$ cat config.mk
export PLATFORM = ihp-sg13g2
export DESIGN_NAME = fetch_stage
export DESIGN_NICKNAME = d
export VERILOG_FILES = /design/src/rtl/fetch_pkg.sv /design/src/rtl/fetch_stage_branch_unit.sv /design/src/rtl/fetch_stage.sv
export SDC_FILE = /design/constraint.sdc
export NUM_CORES = 1
export LEC_CHECK = 0
export BUFFER_PORTS_ARGS = -buffer_cell sg13g2_buf_2
export CORE_MARGIN = 25
export CORE_UTILIZATION = 30
export CTS_CLUSTER_DIAMETER = 60
export DETAILED_ROUTE_END_ITERATION = 7
export PLACE_DENSITY_LB_ADDON = 0.08
export SLEW_MARGIN = 20
export SYNTH_ARGS = -nofsm -noshare
export SYNTH_HDL_FRONTEND = slang
export SYNTH_HIERARCHICAL = 1
export SYNTH_SLANG_ARGS = --single-unit
export TNS_END_PERCENT = 1
$ cat constraint.sdc
create_clock -name clk -period 6.75 [get_ports clk]
set_input_delay 0.3375 -clock clk [delete_from_list [all_inputs] [get_ports clk]]
set_output_delay 0.3375 -clock clk [all_outputs]
set_load 0.1 [all_outputs]
$ cat src/rtl/fetch_pkg.sv
// -----------------------------------------------------------------------------
// fetch_pkg
// Shared definitions for the instruction-fetch stage and its neighbours.
//   RESET_PC_DEFAULT : byte address of the first instruction after reset
//   B_TYPE_BEQ/BNE   : conditional-branch codes shared with decode
//   fe_state_t       : fetch FSM encoding (BOOT / SEQ / DELAY)
// -----------------------------------------------------------------------------
package fetch_pkg;

    localparam logic [31:0] RESET_PC_DEFAULT = 32'hBFC0_0000;

    localparam logic [3:0] B_TYPE_BEQ = 4'b0001;
    localparam logic [3:0] B_TYPE_BNE = 4'b0000;

    typedef enum logic [1:0] {
        BOOT  = 2'd0,
        SEQ   = 2'd1,
        DELAY = 2'd2
    } fe_state_t;

endpackage

$ cat src/rtl/fetch_stage_branch_unit.sv
// -----------------------------------------------------------------------------
// branch_unit
// Purely combinational redirect resolution for the fetch stage.
// Ports:
//   i_is_b / i_is_j / i_is_jr : transfer kind held in decode
//   i_b_type                  : B_TYPE_BEQ or B_TYPE_BNE
//   i_b_offset                : signed branch offset in words
//   i_j_index                 : 26-bit jump index
//   i_pc_plus4                : address following the transfer instruction
//   i_rs_value / i_rt_value   : forwarded operands
//   o_taken                   : a control transfer is requested
//   o_target                  : destination, priority J > JR > branch
// -----------------------------------------------------------------------------
module branch_unit
    import fetch_pkg::*;
(
    input  logic        i_is_b,
    input  logic        i_is_j,
    input  logic        i_is_jr,
    input  logic [3:0]  i_b_type,
    input  logic [15:0] i_b_offset,
    input  logic [25:0] i_j_index,
    input  logic [31:0] i_pc_plus4,
    input  logic [31:0] i_rs_value,
    input  logic [31:0] i_rt_value,
    output logic        o_taken,
    output logic [31:0] o_target
);

    logic        w_b_cond;
    logic [31:0] w_b_target;
    logic [31:0] w_j_target;

    always_comb begin
        w_b_cond = 1'b0;
        if (i_b_type == B_TYPE_BEQ) begin
            w_b_cond = (i_rs_value == i_rt_value);
        end else if (i_b_type == B_TYPE_BNE) begin
            w_b_cond = (i_rs_value != i_rt_value);
        end
    end

    // Word offset sign-extended and scaled to bytes; sum wraps at 32 bits.
    assign w_b_target = i_pc_plus4 + {{14{i_b_offset[15]}}, i_b_offset, 2'b00};
    assign w_j_target = {i_pc_plus4[31:28], i_j_index, 2'b00};

    assign o_taken = i_is_j | i_is_jr | (i_is_b & w_b_cond);

    always_comb begin
        if (i_is_j) begin
            o_target = w_j_target;
        end else if (i_is_jr) begin
            o_target = i_rs_value;
        end else begin
            o_target = w_b_target;
        end
    end

endmodule

$ cat src/rtl/fetch_stage.sv
// -----------------------------------------------------------------------------
// fetch_stage
// Instruction fetch for the 5-stage MIPS pipeline. Owns the PC, drives the
// synchronous instruction SRAM (1-cycle read latency), and implements the
// single branch delay slot and decode stall.
// Ports:
//   clk, resetn             : clock (rising edge), async active-low reset
//   inst_sram_en            : SRAM read enable (follows resetn)
//   inst_sram_addr          : SRAM byte address (combinational)
//   inst_sram_rdata         : data for the address of the previous cycle
//   stall                   : decode stall, holds fetch
//   de_is_b/de_is_j/de_is_jr: redirect kind from decode
//   de_b_type, de_b_offset  : branch condition and word offset
//   de_j_index              : jump index
//   de_rs_value/de_rt_value : forwarded operands
//   fe_inst, current_pc     : instruction and its PC, to decode
//   fe_valid                : fe_inst is a real instruction
//   stall_is_b              : one-cycle pulse per accepted transfer
// -----------------------------------------------------------------------------
module fetch_stage
    import fetch_pkg::*;
#(
    parameter logic [31:0] RESET_PC = RESET_PC_DEFAULT
) (
    input  logic        clk,
    input  logic        resetn,
    output logic        inst_sram_en,
    output logic [31:0] inst_sram_addr,
    input  logic [31:0] inst_sram_rdata,
    input  logic        stall,
    input  logic        de_is_b,
    input  logic        de_is_j,
    input  logic        de_is_jr,
    input  logic [3:0]  de_b_type,
    input  logic [15:0] de_b_offset,
    input  logic [25:0] de_j_index,
    input  logic [31:0] de_rs_value,
    input  logic [31:0] de_rt_value,
    output logic [31:0] fe_inst,
    output logic [31:0] current_pc,
    output logic        fe_valid,
    output logic        stall_is_b
);

    fe_state_t   r_state;
    fe_state_t   w_state_next;
    logic [31:0] r_pc;
    logic [31:0] r_target;
    logic        r_valid;
    logic        r_stall_is_b;

    logic [31:0] w_pc_plus4;
    logic        w_taken;
    logic [31:0] w_target;
    logic        w_accept;
    logic        w_pc_load;

    assign w_pc_plus4 = r_pc + 32'd4;

    branch_unit u_branch_unit (
        .i_is_b     (de_is_b),
        .i_is_j     (de_is_j),
        .i_is_jr    (de_is_jr),
        .i_b_type   (de_b_type),
        .i_b_offset (de_b_offset),
        .i_j_index  (de_j_index),
        .i_pc_plus4 (w_pc_plus4),
        .i_rs_value (de_rs_value),
        .i_rt_value (de_rt_value),
        .o_taken    (w_taken),
        .o_target   (w_target)
    );

    // A transfer is only accepted from a valid instruction in SEQ with no
    // stall; while stalled it is simply re-evaluated the next cycle.
    assign w_accept = (r_state == SEQ) && !stall && w_taken && r_valid;

    // ---------------------------------------------------------------- state
    always_ff @(posedge clk or negedge resetn) begin
        if (!resetn) begin
            r_state <= BOOT;
        end else begin
            r_state <= w_state_next;
        end
    end

    // ----------------------------------------------------------- next state
    always_comb begin
        w_state_next = r_state;
        case (r_state)
            BOOT:    w_state_next = SEQ;
            SEQ:     if (w_accept) w_state_next = DELAY;
            DELAY:   if (!stall)   w_state_next = SEQ;
            default: w_state_next = BOOT;
        endcase
    end

    // -------------------------------------------------------------- outputs
    // The fetch address is also the PC value of the next cycle, so the same
    // select drives both the SRAM and the PC register.
    always_comb begin
        inst_sram_addr = RESET_PC;
        w_pc_load      = 1'b0;
        case (r_state)
            BOOT: begin
                inst_sram_addr = RESET_PC;
                w_pc_load      = 1'b1;
            end
            SEQ: begin
                inst_sram_addr = stall ? r_pc : w_pc_plus4;
                w_pc_load      = !stall;
            end
            DELAY: begin
                inst_sram_addr = stall ? r_pc : r_target;
                w_pc_load      = !stall;
            end
            default: begin
                inst_sram_addr = RESET_PC;
                w_pc_load      = 1'b0;
            end
        endcase
    end

    // ------------------------------------------------------------- datapath
    always_ff @(posedge clk or negedge resetn) begin
        if (!resetn) begin
            r_pc         <= '0;
            r_target     <= '0;
            r_valid      <= 1'b0;
            r_stall_is_b <= 1'b0;
        end else begin
            r_stall_is_b <= w_accept;
            if (w_pc_load) begin
                r_pc <= inst_sram_addr;
            end
            if (w_accept) begin
                r_target <= w_target;
            end
            if (r_state == BOOT) begin
                r_valid <= 1'b1;
            end
        end
    end

    assign inst_sram_en = resetn;
    assign current_pc   = r_pc;
    assign fe_valid     = r_valid;
    assign fe_inst      = r_valid ? inst_sram_rdata : 32'h0;
    assign stall_is_b   = r_stall_is_b;

endmodule
=== Word level (Yosys, flattened, before mapping) ===
Index checks and enable logic that the tools add are counted.

* Bits in read-only memories: 0
* Memories: 0
* Latch bits: 0
* Memory bits (writable): 0
* Output and inout bits: 99
* Bits of input ports: 148
* Flip-flop bits (word level): 68

* Equal/unequal tests: 7
* Div/mod/pow operators: 0
* Mux-type cells: 12
* Bitwise logic cells: 3
* Multiply operators: 0
* Magnitude comparators: 0
* Reductions and logical operators: 8
* $add $sub $neg: 2
* Shift-type cells: 0

{| class="wikitable"
|+ Operators by type and width
! cell !! count
|-
| 2-to-1 mux 32 bit || 5
|-
| one-hot mux 32 bit (2 select lines) || 1
|-
| adder 32 x 3 -> 32 bit (second input constant) || 1
|-
| adder 32 bit || 1
|-
| == test 32 bit || 1
|-
| inequality test 32 bit || 1
|-
| one-hot mux 2 bit (3 select lines) || 1
|-
| == test 4 x 1 -> 1 bit (second input constant) || 1
|-
| logical NOT 4 bit || 1
|-
| 2-to-1 mux 2 bit || 2
|-
| inequality test 2 bit (second input constant) || 2
|-
| logical AND 1 bit || 3
|-
| == test 2 x 1 -> 1 bit (second input constant) || 1
|-
| == test 2 bit (second input constant) || 1
|-
| logical NOT 2 bit || 1
|-
| 2-to-1 mux 1 bit || 2
|-
| bitwise OR 1 bit || 2
|-
| one-hot mux 1 bit (2 select lines) || 1
|-
| AND reduction 2 bit || 1
|-
| OR reduction 2 bit || 1
|-
| AND 1 bit || 1
|-
| logical NOT 1 bit || 1
|}

=== Logic depth before layout (Yosys ltp) ===
Gate-level depths: netlist of the first run.

* Depth in word-level cells: 9
* Mapped depth: 20

=== By module ===
The synthesis of the first run kept the hierarchy.

{| class="wikitable"
|+ By module, submodules not included
! module !! area each (µm²) !! cells each !! instances !! seq. area each (µm²)
|-
| fetch_stage || 9464.8 || 652 || 1 || 3331.2
|-
| branch_unit || 4648.0 || 437 || 1 || 0.0
|}

=== Worst setup path before layout of the first run ===
Ideal clock, no wire load.

* Path type: register to register
* Start point: reg r_pc[10] (netlist: current_pc[10])
* End point: reg r_target[31]
* Path slack: 3.728 ns
* Clock period less this slack: 3.022 ns
* Setup time: 0.119 ns
* Data arrival time: 2.904 ns
* Stages on the path, launching flop included: 20
* Buffers on the path: 6
* Cell sequence: dfrbpq_1 -> buf_8 -> and4_1 -> buf_4 -> and4_1 -> buf_8 -> buf_2 -> xnor2_1 -> buf_1 -> nand2_1 -> a221oi_1 -> and2_1 -> nand2_1 -> a221oi_1 -> nor3_2 -> o21ai_1 -> buf_4 -> mux2_1 -> nor4_2 -> mux2_1

* Word-level cells in the longest chain between the ends: 4

{| class="wikitable"
|+ RTL lines
! item !! line !! source
|-
| from (decl) || fetch_stage.sv:47 || <nowiki>logic [31:0] r_pc;</nowiki>
|-
| from (signal assigned) || fetch_stage.sv:134 || <nowiki>r_pc <= inst_sram_addr;</nowiki>
|-
| adder 32 x 3 -> 32 bit || fetch_stage.sv:58 || <nowiki>assign w_pc_plus4 = r_pc + 32'd4;</nowiki>
|-
| net w_pc_plus4[14] || fetch_stage.sv:52 || <nowiki>logic [31:0] w_pc_plus4;</nowiki>
|-
| adder 32 bit || fetch_stage_branch_unit.sv:44 || <nowiki>assign w_b_target = i_pc_plus4 + {{14{i_b_offset[15]}}, i_b_offset, 2'b00};</nowiki>
|-
| 2-to-1 mux 32 bit || fetch_stage_branch_unit.sv:52 || <nowiki>end else if (i_is_jr) begin</nowiki>
|-
| 2-to-1 mux 32 bit || fetch_stage_branch_unit.sv:50 || <nowiki>if (i_is_j) begin</nowiki>
|-
| net w_target[31] || fetch_stage.sv:54 || <nowiki>logic [31:0] w_target;</nowiki>
|-
| to (signal assigned) || fetch_stage.sv:137 || <nowiki>r_target <= w_target;</nowiki>
|-
| to (decl) || fetch_stage.sv:48 || <nowiki>logic [31:0] r_target;</nowiki>
|}

The timed path passes the listed nets, and every way through them passes these cells.
A chain may end at the register's enable or synchronous reset.

=== Worst setup path after layout of the first run ===
* Start point: reg r_pc[4] (netlist: current_pc[4])
* End point: reg r_target[31]

The elaborated chain is that of the path after synthesis.

==> impl_results.md, run 1 <==
* Status: finished with violations
* Failing checks: max-fanout violations
* Area of the core at 0.04572 mm^2
* Pwr per Cell Area at roughly 160 mW/mm^2
* Startpoint Class: flop
* Ratio of cells with drive above 1 in the final layout at 20.97%
* Non-filler cells, final at 1354
* Final wirelength at 49660 um
* # nets final at between 1k and 1.5k
* Reg area at 0.003331 mm^2
* Worst-Skew Late Latency at 0.30 ns
* WHS at between 0.3 and 0.4 ns
* Synth Warn # at 4
* Unique cell type count in the Yosys netlist at 35
* Die X at 266.9 um
* FILL cells at 3107
* # hold bufs at CTS at 0
* VDD IR-drop max at 9.576 mV
* TritonCTS clock tree: built
* TritonCTS Sinks at 68
* CTS clk-pin slew, worst paths at 0.03 ns
* Postcts setup bufs at 0
* Via count at about 8.7k
* Skew final at 0.007978 ns
* RSZ-0062 raised after global routing: no
* Total negative slack at 0 ns
* Netlist Area Pre-Place at 0.01411 mm^2
* Slowest cell on the critical path: a221oi_1
* Multi-input logic area at 0.009364 mm^2
* Final Setup Violations at 0
* Largest net degree at the start of global routing at 17
* Max-fanout violation count at 1
* Worst-margin pin slew at about 0.55 ns
* Well-Tap Cells at 0
* Pre-CTS setup slack at 3.326 ns
* Die area at 0.07124 mm^2
* Final-report hold violation count at 0
* Gpl congestion at 0.5818
* Placed insts at around 1.3k
* Port Buffers at 246
* CP top delay family: simple AND/OR/NAND/NOR gates
* Layout area overhead at 18.43%
* Crit. End Element: flop
* Hold Path Class: in -> reg
* DR iter-0 viols at 542
* WL Metal3 at 24600 um
* Syn_nets at roughly 1.2k
* Min Clock Period, post-route at ~3.5 ns
* Remaining DRCs at 0
* Global route overflow at 0
* Data required, critical path at 6.93 ns
* First-pass GRT wire length at 70680 um
* Worst setup margin at 3.254 ns
* Critical path class: reg -> reg
* # H-tree levels at 4
* Yosys reg bits at 68
* Clk buf depth at 2
* Initial Utilization at 30.87%
* Number of global-route vias before repair at 8923
* Diodes inserted at 0
* CP max FO at 8
* Rows at between 50 and 60
* Rel. slew slack at about four fifths
* IO Pins at 247
* Dpl hpwl at approximately 42000 um
* Total CTS buffers at 17
* GRT Total Usage at 8.870%
* Post-synthesis sequential area ratio at 23.60%
* Via/cell ratio at approximately 6.4
* Most used cell, CP: a221oi_1
* ANT nets after route at 0
* Drt wl/cell at 36.68 um
* Area leader, netlist: dfrbpq_1
* Crit path buf inv count at 2
* Fin util at 36.56%
* CP Data Arrival Time at 3.67 ns
* Routed Metal4 length at 1275 um
* Slowest stage delay, CP at roughly 0.35 ns
* Final period utilization at 51.79%
* Crit-path cells: and4_1 -> buf_1 -> and4_1 -> buf_1 -> xnor2_1 -> nand2_1 -> a221oi_1 -> and2_1 -> a221oi_1 -> a221oi_1 -> nor3_2 -> o21ai_1 -> mux2_1 -> nor4_2 -> mux2_1
* Top cells by area, synth: dfrbpq_1 24%, mux2_1 8.0%, o21ai_1 7.0%
* Total iterations of the first detailed-routing run at 4
* Final slew viol count at 0
* Initial antenna violation count at 0
* Cells resized by post-CTS repair at 0
* Maximum achievable frequency at 286.0 MHz
* Die Ht at 266.9 um
* Leakage at 1877 nW
* Syn_area_per_cell at 12.96 um^2
* Root Driver: buf_8
* Dominant synthesized flop cell: dfrbpq_1
* MaxCap Viol Count at 0
* Wire length on Metal2 at ~24000 um
* Post-Syn Instances at 1089
* Synth top area share at 23.60%
state kept, by name, indices dropped and copies added (netlist names):
register    count
stall_is_b      1
current_pc     32
r_state         2
fe_valid        1
r_target       32
where the power goes:
group          internal [mW]  switching (mW)  total (mW)
clock                  0.360           0.165       0.527
combinational          0.404           0.936        1.34
sequential             0.744           0.118       0.861
total                   1.51            1.22        2.73
cell usage after synthesis (11+ instances only):
library cell and instances:
xor2_1 47, nand2_1 86, a21o_1 11, or4_1 11
xnor2_1 51, nand4_1 19, nor4_1 23, a22oi_1 38
nand2b_1 34, o21ai_1 109, buf_2 12, and2_1 52
buf_8 17, nor2b_1 12, nand3_1 48, nor2_1 82
mux2_1 62, nor3_1 39, dfrbpq_1 68, inv_1 47
or2_1 16, a21oi_1 46, buf_1 70, a221oi_1 29
cell usage in the layout, fill, tap and decap left out, types with 7 or more instances in the layout:
master,instances
o21ai_1,109
nand2b_1,34
nor4_1,23
and3_1,10
nor2b_1,12
nand3_1,48
nor3_1,39
buf_16,16
a22oi_1,38
a21o_1,11
nor2_1,82
nand3b_1,7
mux2_2,7
and4_1,8
and2_1,52
or4_1,11
dfrbpq_1,68
nand2_1,86
a21oi_1,46
or2_1,16
nor4_2,7
inv_1,59
mux2_1,62
nand4_1,19
a221oi_1,29
xor2_1,47
buf_1,99
buf_2,246
xnor2_1,51
stage by stage:
step           power [mW]  instance area [um^2]
4_1_cts             2.743                 16720
5_1_grt             2.874                 16720
2_1_floorplan       1.882                 14110
3_5_place_dp        2.211                 15900
6_report            2.728                 16720
3_3_place_gp        2.216                 15900
area by class of cell:
class | count | share of cell area (%)
clock buffer | 17 | 4.483
multi-input combinational | 865 | 56.02
inverter | 47 | 1.530
clock inverter | 12 | 0.3908
timing repair buffer | 345 | 17.65
sequential | 68 | 19.93
final timing paths:
path	startpoint	cells past startpoint	slack [ns]	end
worst max-delay path	current_pc[4]	15	3.25	r_target[31]
max in group asynchronous	resetn	3	5.80	current_pc[5]
worst max register to register	current_pc[4]	15	3.25	r_target[31]
min in group asynchronous	resetn	1	0.34	current_pc[29]
worst min-delay path	stall	2	0.30	r_state[1]
worst min register to register	r_target[2]	2	0.32	r_target[2]
logic make-up after synthesis:
family,count (synthesis),synth area share (%)
AO/OA/AOI/OAI,233,16.86
flip-flops,68,23.60
multiplexers,69,8.961
AND/OR/NAND/NOR,465,30.44
buffers and inverters,156,10.05
XOR/XNOR,98,10.08
metal layers:
| metal | track usage [%] | part of all wire, % | up-vias |
|---|---|---|---|
| Metal5 | 0 | 0.028 | - |
| Metal4 | 0.005954 | 2.6 | 2 |
| Metal1 | - | - | 4377 |
| Metal3 | 15.71 | 50 | 211 |
| Metal2 | 20.14 | 48 | 4136 |
No activity file was read; power rests on OpenSTA's default activity.
==> run 2, diff against run 1 <==
--- a/config.mk
+++ b/config.mk
@@ -5,6 +5,7 @@
 export SDC_FILE = /design/constraint.sdc
 export NUM_CORES = 1
 export LEC_CHECK = 0
+export ABC_AREA = 1
 export BUFFER_PORTS_ARGS = -buffer_cell sg13g2_buf_2
 export CORE_MARGIN = 25
 export CORE_UTILIZATION = 30
==> constraint.sdc (replaced) <==
create_clock -name clk -period 3.1 [get_ports clk]
set_input_delay 0.155 -clock clk [delete_from_list [all_inputs] [get_ports clk]]
set_output_delay 0.155 -clock clk [all_outputs]
set_load 0.1 [all_outputs]
==> impl_results.md, run 2 <==
* CTS clk-pin slew, worst paths at roughly 0.030 ns
* Failing checks: max-fanout violations
* Pre-CTS setup slack at 0.01220 ns
* Switching portion of total power at between 20% and 30%
* CP top delay family: simple AND/OR/NAND/NOR gates
* Wire length on Metal2 at 19050 um
* Most frequent cells in the layout: 245 x buf_2, 188 x nand2_1, 131 x inv_1, 117 x o21ai_1, 93 x buf_1
* Number of global-route vias before repair at 7346
* WL Metal3 at 19120 um
* Well-Tap Cells at 0
* Data required, critical path at 3.28 ns
* Final period utilization at 98.45%
* Slowest cell on the critical path: dfrbpq_2
* FILL cells at 2541
* # H-tree levels at 4
* Final slew viol count at 0
* Min Clock Period, post-route at 3.052 ns
* Remaining DRCs at 0
* Pwr Total at about 3.2 mW
* Max-fanout violation count at 1
* Synth Warn # at 4
* VDD IR-drop max at 3.392 mV
* Layout area overhead at 32.48%
* Rows at 51
* Drt wl/cell at between 30 and 40 um
* DR iter-0 viols at 314
* Dpl hpwl at 33130 um
* Most used cell, CP: nor3_2
* Die area at about 0.06 mm^2
* Register share of total power at 38.7%
* Area leader, netlist: dfrbpq_1
* Most common cell after layout, fill and taps aside: buf_2
* Final-report hold violation count at 0
* Crit. End Element: flop
* Pwr per Cell Area at between 200 and 250 mW/mm^2
* Final Setup Violations at 0
* Status: finished with violations
* Dominant synthesized flop cell: dfrbpq_1
* Leakage at 1459 nW
* Post-synthesis sequential area ratio at 29.27%
* TritonCTS Sinks at between 60 and 70
* Routed Metal4 length at 606 um
* Startpoint Class: flop
* Worst-Skew Late Latency at ~0.31 ns
* Global route overflow at 0
* Syn_nets at between 1k and 1.5k
* Top cells by area, synth: dfrbpq_1 29%, nand2_1 12%, o21ai_1 9.3%
* First-pass GRT wire length at 54370 um
* MaxCap Viol Count at 0
* # hold bufs at CTS at 0
* Count leader, synth: nand2_1
* Hold Path Class: in -> async
* Internal power at between 2 and 2.5 mW
* ANT nets after route at 0
* # nets final at 1401
* Gpl congestion at 0.5831
* CP Data Arrival Time at around 3.2 ns
* Synth cell count leaders: 192 x nand2_1, 120 x inv_1, 117 x o21ai_1
* Root Driver: buf_8
* NetSw at 951.1 uW
* Initial antenna violation count at 0
* Via/cell ratio at approximately 5.5
* Rel. slew slack at 85.67%
* Area of the core at 0.03738 mm^2
* RSZ-0062 raised after global routing: yes
* Netlist Area Pre-Place at ~0.011 mm^2
* Syn_area_per_cell at between 10 and 15 um^2
* Via count at between 6k and 7k
* Synth top area share at 29.27%
* Yosys reg bits at 68
* Unique cell type count in the Yosys netlist at 33
* Ratio of cells with drive above 1 in the final layout at 26.70%
* TritonCTS clock tree: built
* Maximum achievable frequency at 327.7 MHz
* Comb pwr share at 25.4%
* Design area at 0.01508 mm^2
* Post-Syn Instances at 933
* Crit path buf inv count at 4
* R2r setup slk at around 0.048 ns
* Clk buf depth at 2
* CP max FO at 4
* Die X at around 240 um
* Placed Area at 0.01398 mm^2
* Port Buffers at about 250
* Final wirelength at 38780 um
* Diodes inserted at 0
* Clock network fraction of total power at 35.9%
* Critical path class: reg -> reg
* GRT Total Usage at 8.313%
* Initial Utilization at 30.44%
* Largest net degree at the start of global routing at 17
* Skew final at 0.01342 ns
* Worst setup margin at 0.04819 ns
* IO Pins at 247
* Worst-margin pin slew at around 0.36 ns
* Slowest stage delay, CP at 0.19 ns
* Fin util at 40.33%
* Total CTS buffers at 17
* Total iterations of the first detailed-routing run at 4
* Die Ht at 244.8 um
## run 2: cell types whose count changed in the layout (fill, tap and decap cells not counted), sizes merged, moves of 23 or more
cell	change
nor2	-48
nor3	-35
a22oi	-31
inv	+76
and2	-44
nor4	-23
mux2	-31
nand2	+138
a221oi	-27
a21oi	+34
## run 2: power groups by stage
stage	combinational [mW]	clock, mW	sequential (mW)
floorplan	0.455	0	1.36
global placement	0.801	0	1.26
detailed placement	0.797	0	1.26
CTS	0.800	1.17	1.25
global route	0.884	1.21	1.25
finish	0.818	1.16	1.24
## run 2: cells by family (layout without fill, tap and decap cells)
kind of cell	after synthesis	count (layout)	synth area share, %
DFF	68	68	29.27
buffers and inverters	170	503	9.885
and+or+nand+nor	359	359	26.60
xor gates and xnor gates	81	81	10.33
AOI/OAI and AO/OA	217	217	17.86
muxes	38	38	6.059
## run 2: final cells by class
| class | count | area (um^2) | area share [%] |
|---|---|---|---|
| clock buffer | 20 | 771.1 | 5.115 |
| clock inverter | 12 | 65.32 | 0.4333 |
| inverter | 123 | 680.4 | 4.513 |
| multi-input combinational | 695 | 6960 | 46.17 |
| sequential | 68 | 3339 | 22.14 |
| timing repair buffer | 348 | 3260 | 21.63 |
## run 2: worst paths after layout
kind,end,cells after the start,startpoint
min in group clk,r_state[1],3,stall
min,r_target[1],1,resetn
min reg2reg,r_target[7],2,r_target[7]
max reg2reg,r_target[29],25,current_pc[2]
max,r_target[29],25,current_pc[2]
max in group asynchronous,r_target[19],4,resetn
## run 2: what timing repair did
| item | CTS | global route |
|---|---|---|
| setup endpoints to repair | 1 | 17 |
| pin swaps | 1 | 25 |
| gates resized for setup | 0 | 20 |
| gates cloned | 0 | 0 |
| setup buffers | 2 | 21 |
## run 2: layer usage
| layer | share of wire (%) | vias up | global-route usage [%] |
|---|---|---|---|
| Metal5 | 0 | - | 0 |
| Metal4 | 1.6 | 0 | 0 |
| Metal3 | 49 | 71 | 15.09 |
| Metal2 | 49 | 3191 | 18.45 |
| Metal1 | - | 3729 | - |
## run 2: stage by stage
stage / hold slack (ns) / TNS, ns / cells
5_1_grt: 0.04958 / -0.9038 / 1266
3_3_place_gp: 0.2847 / 0 / 1212
6_report: 0.06578 / 0 / 1266
2_1_floorplan: 0.2520 / -0.6744 / 933
4_1_cts: 0.06102 / 0 / 1246
3_5_place_dp: 0.2908 / 0 / 1212
==> run 3, diff against run 2 <==
--- a/config.mk
+++ b/config.mk
@@ -7,8 +7,10 @@
 export LEC_CHECK = 0
 export ABC_AREA = 1
 export BUFFER_PORTS_ARGS = -buffer_cell sg13g2_buf_2
+export CELL_PAD_IN_SITES_DETAIL_PLACEMENT = 0
+export CELL_PAD_IN_SITES_GLOBAL_PLACEMENT = 2
 export CORE_MARGIN = 25
-export CORE_UTILIZATION = 30
+export CORE_UTILIZATION = 27
 export CTS_CLUSTER_DIAMETER = 60
 export DETAILED_ROUTE_END_ITERATION = 7
 export PLACE_DENSITY_LB_ADDON = 0.08
==> impl_results.md, run 3 (same netlist as run 2, synthesis figures left out) <==
* Startpoint Class: flop
* Placed Area at approximately 0.014 mm^2
* Fin util at 36.47%
* Diodes inserted at 0
* Final slew viol count at 0
* Initial antenna violation count at 0
* Die Ht at 255.3 um
* Largest net degree at the start of global routing at 17
* CTS clk-pin slew, worst paths at 0.03 ns
* First-pass GRT wire length at around 57000 um
* Failing checks: max-fanout violations
* Initial Utilization at 27.78%
* Clk buf depth at 2
* Well-Tap Cells at 0
* Port Buffers at 246
* Min Clock Period, post-route at 3.087 ns
* Root Driver: buf_8
* Rel. slew slack at 84.44%
* Most common cell after layout, fill and taps aside: buf_2
* CP max FO at 5
* Status: finished with violations
* MaxCap Viol Count at 0
* Hold Path Class: in -> async
* RSZ-0062 raised after global routing: yes
* Ratio of cells with drive above 1 in the final layout at 27.09%
* Most frequent cells in the layout: 251 x buf_2, 189 x nand2_1, 128 x inv_1, 117 x o21ai_1, 90 x buf_1
* # nets final at between 1k and 1.5k
* Pwr per Cell Area at around 220 mW/mm^2
* Total CTS buffers at 17
* Final wirelength at 40910 um
* Skew final at between 0.004 and 0.005 ns
* Critical path class: reg -> out
* Number of global-route vias before repair at 7388
* IO Pins at 247
* Global route overflow at 0
* Via/cell ratio at 5.528
* Dpl hpwl at 34860 um
* Final-report hold violation count at 0
* Leakage at 1688 nW
* Total iterations of the first detailed-routing run at 4
* Crit. End Element: output port
* # H-tree levels at 4
* Design area at 0.01494 mm^2
* TritonCTS Sinks at ~70
* Data required, critical path at 2.94 ns
* Maximum achievable frequency at around 320 MHz
* Max-fanout violation count at 1
* GRT Total Usage at 8.126%
* Final period utilization at 99.57%
* Worst-Skew Late Latency at 0.30 ns
* Worst-margin pin slew at 0.3900 ns
* VDD IR-drop max at 7.354 mV
* Rows at 53
* Final Setup Violations at 0
* CP Data Arrival Time at 2.93 ns
* TritonCTS clock tree: built
* Area of the core at 0.04097 mm^2
* Die area at roughly 0.065 mm^2
* Die X at between 200 and 300 um
* Gpl congestion at 0.5760
* ANT nets after route at 0
* Drt wl/cell at between 30 and 40 um
* DR iter-0 viols at 295
* Remaining DRCs at 0
* Via count at 6999
* # hold bufs at CTS at 0
* Layout area overhead at 31.28%
==> run 3: final cells by class <==
class                      instances  area, um^2
fill                            2837       26030
multi-input combinational        695        6958
sequential                        68        3339
timing repair buffer             351        3143
clock buffer                      17       749.3
inverter                         123       685.8
clock inverter                    12       65.32
==> run 3: worst paths after layout <==
check	cells after the start	slack, ns	from	to
min reg2reg	2	0.29	r_target[4]	r_target[4]
max	20	0.01	current_pc[2]	inst_sram_addr[31]
max in group asynchronous	4	2.12	resetn	r_target[25]
max reg2reg	26	0.04	current_pc[2]	r_target[31]
min	1	0.10	resetn	current_pc[4]
min in group clk	3	0.12	stall	r_state[1]
==> run 3: through the flow <==
| step | setup TNS, ns | power, mW | std cells | hold WS (ns) | setup WS (ns) |
|---|---|---|---|---|---|
| global route | -1.897 | 3.346 | 1266 | 0.07427 | -0.2248 |
| finish | 0 | 3.214 | 1266 | 0.1030 | 0.01348 |
| CTS | 0 | 3.231 | 1250 | 0.08738 | 0.02593 |
| detailed placement | -0.06349 | 2.055 | 1219 | 0.2867 | -0.03228 |
| global placement | 0 | 2.058 | 1219 | 0.2855 | 0.04893 |
| floorplan | -0.6744 | 1.811 | 933 | 0.2520 | -0.2238 |
==> run 3: worst max-delay path, stage by stage, from the launching register on <==
cell      delay, ns
dfrbpq_2       0.20
nand2_2        0.07
nor3_2         0.18
nand4_1        0.19
nor3_2         0.19
nand4_1        0.15
buf_2          0.12
nor3_2         0.13
nand4_1        0.11
buf_2          0.12
nor3_2         0.14
nand3_1        0.11
buf_2          0.13
nor3_2         0.13
buf_2          0.11
nand3_1        0.11
nand2b_1       0.09
nand3_1        0.09
nand2_2        0.05
and2_2         0.12
buf_16         0.09
==> run 3: per-layer routing <==
| metal | part of all wire (%) | global-route usage (%) | vias up | routed length, um |
|---|---|---|---|---|
| Metal1 | - | - | 3737 | - |
| Metal5 | 0 | 0 | - | 0 |
| Metal4 | 1.1 | 0.04652 | 0 | 458 |
| Metal3 | 48 | 14.14 | 48 | 19460 |
| Metal2 | 51 | 18.75 | 3214 | 20990 |
==> run 3: repair_timing <==
item,4_1_cts,5_1_grt
setup buffers,2,16
pin swaps,1,17
setup endpoints to repair,5,19
resized for setup,0,19
==> run 3: report_power, final <==
| group | internal (mW) | switching (mW) |
|---|---|---|
| Sequential | 1.22 | 0.0214 |
| Combinational | 0.242 | 0.564 |
| Clock | 0.785 | 0.378 |
| Total | 2.25 | 0.963 |
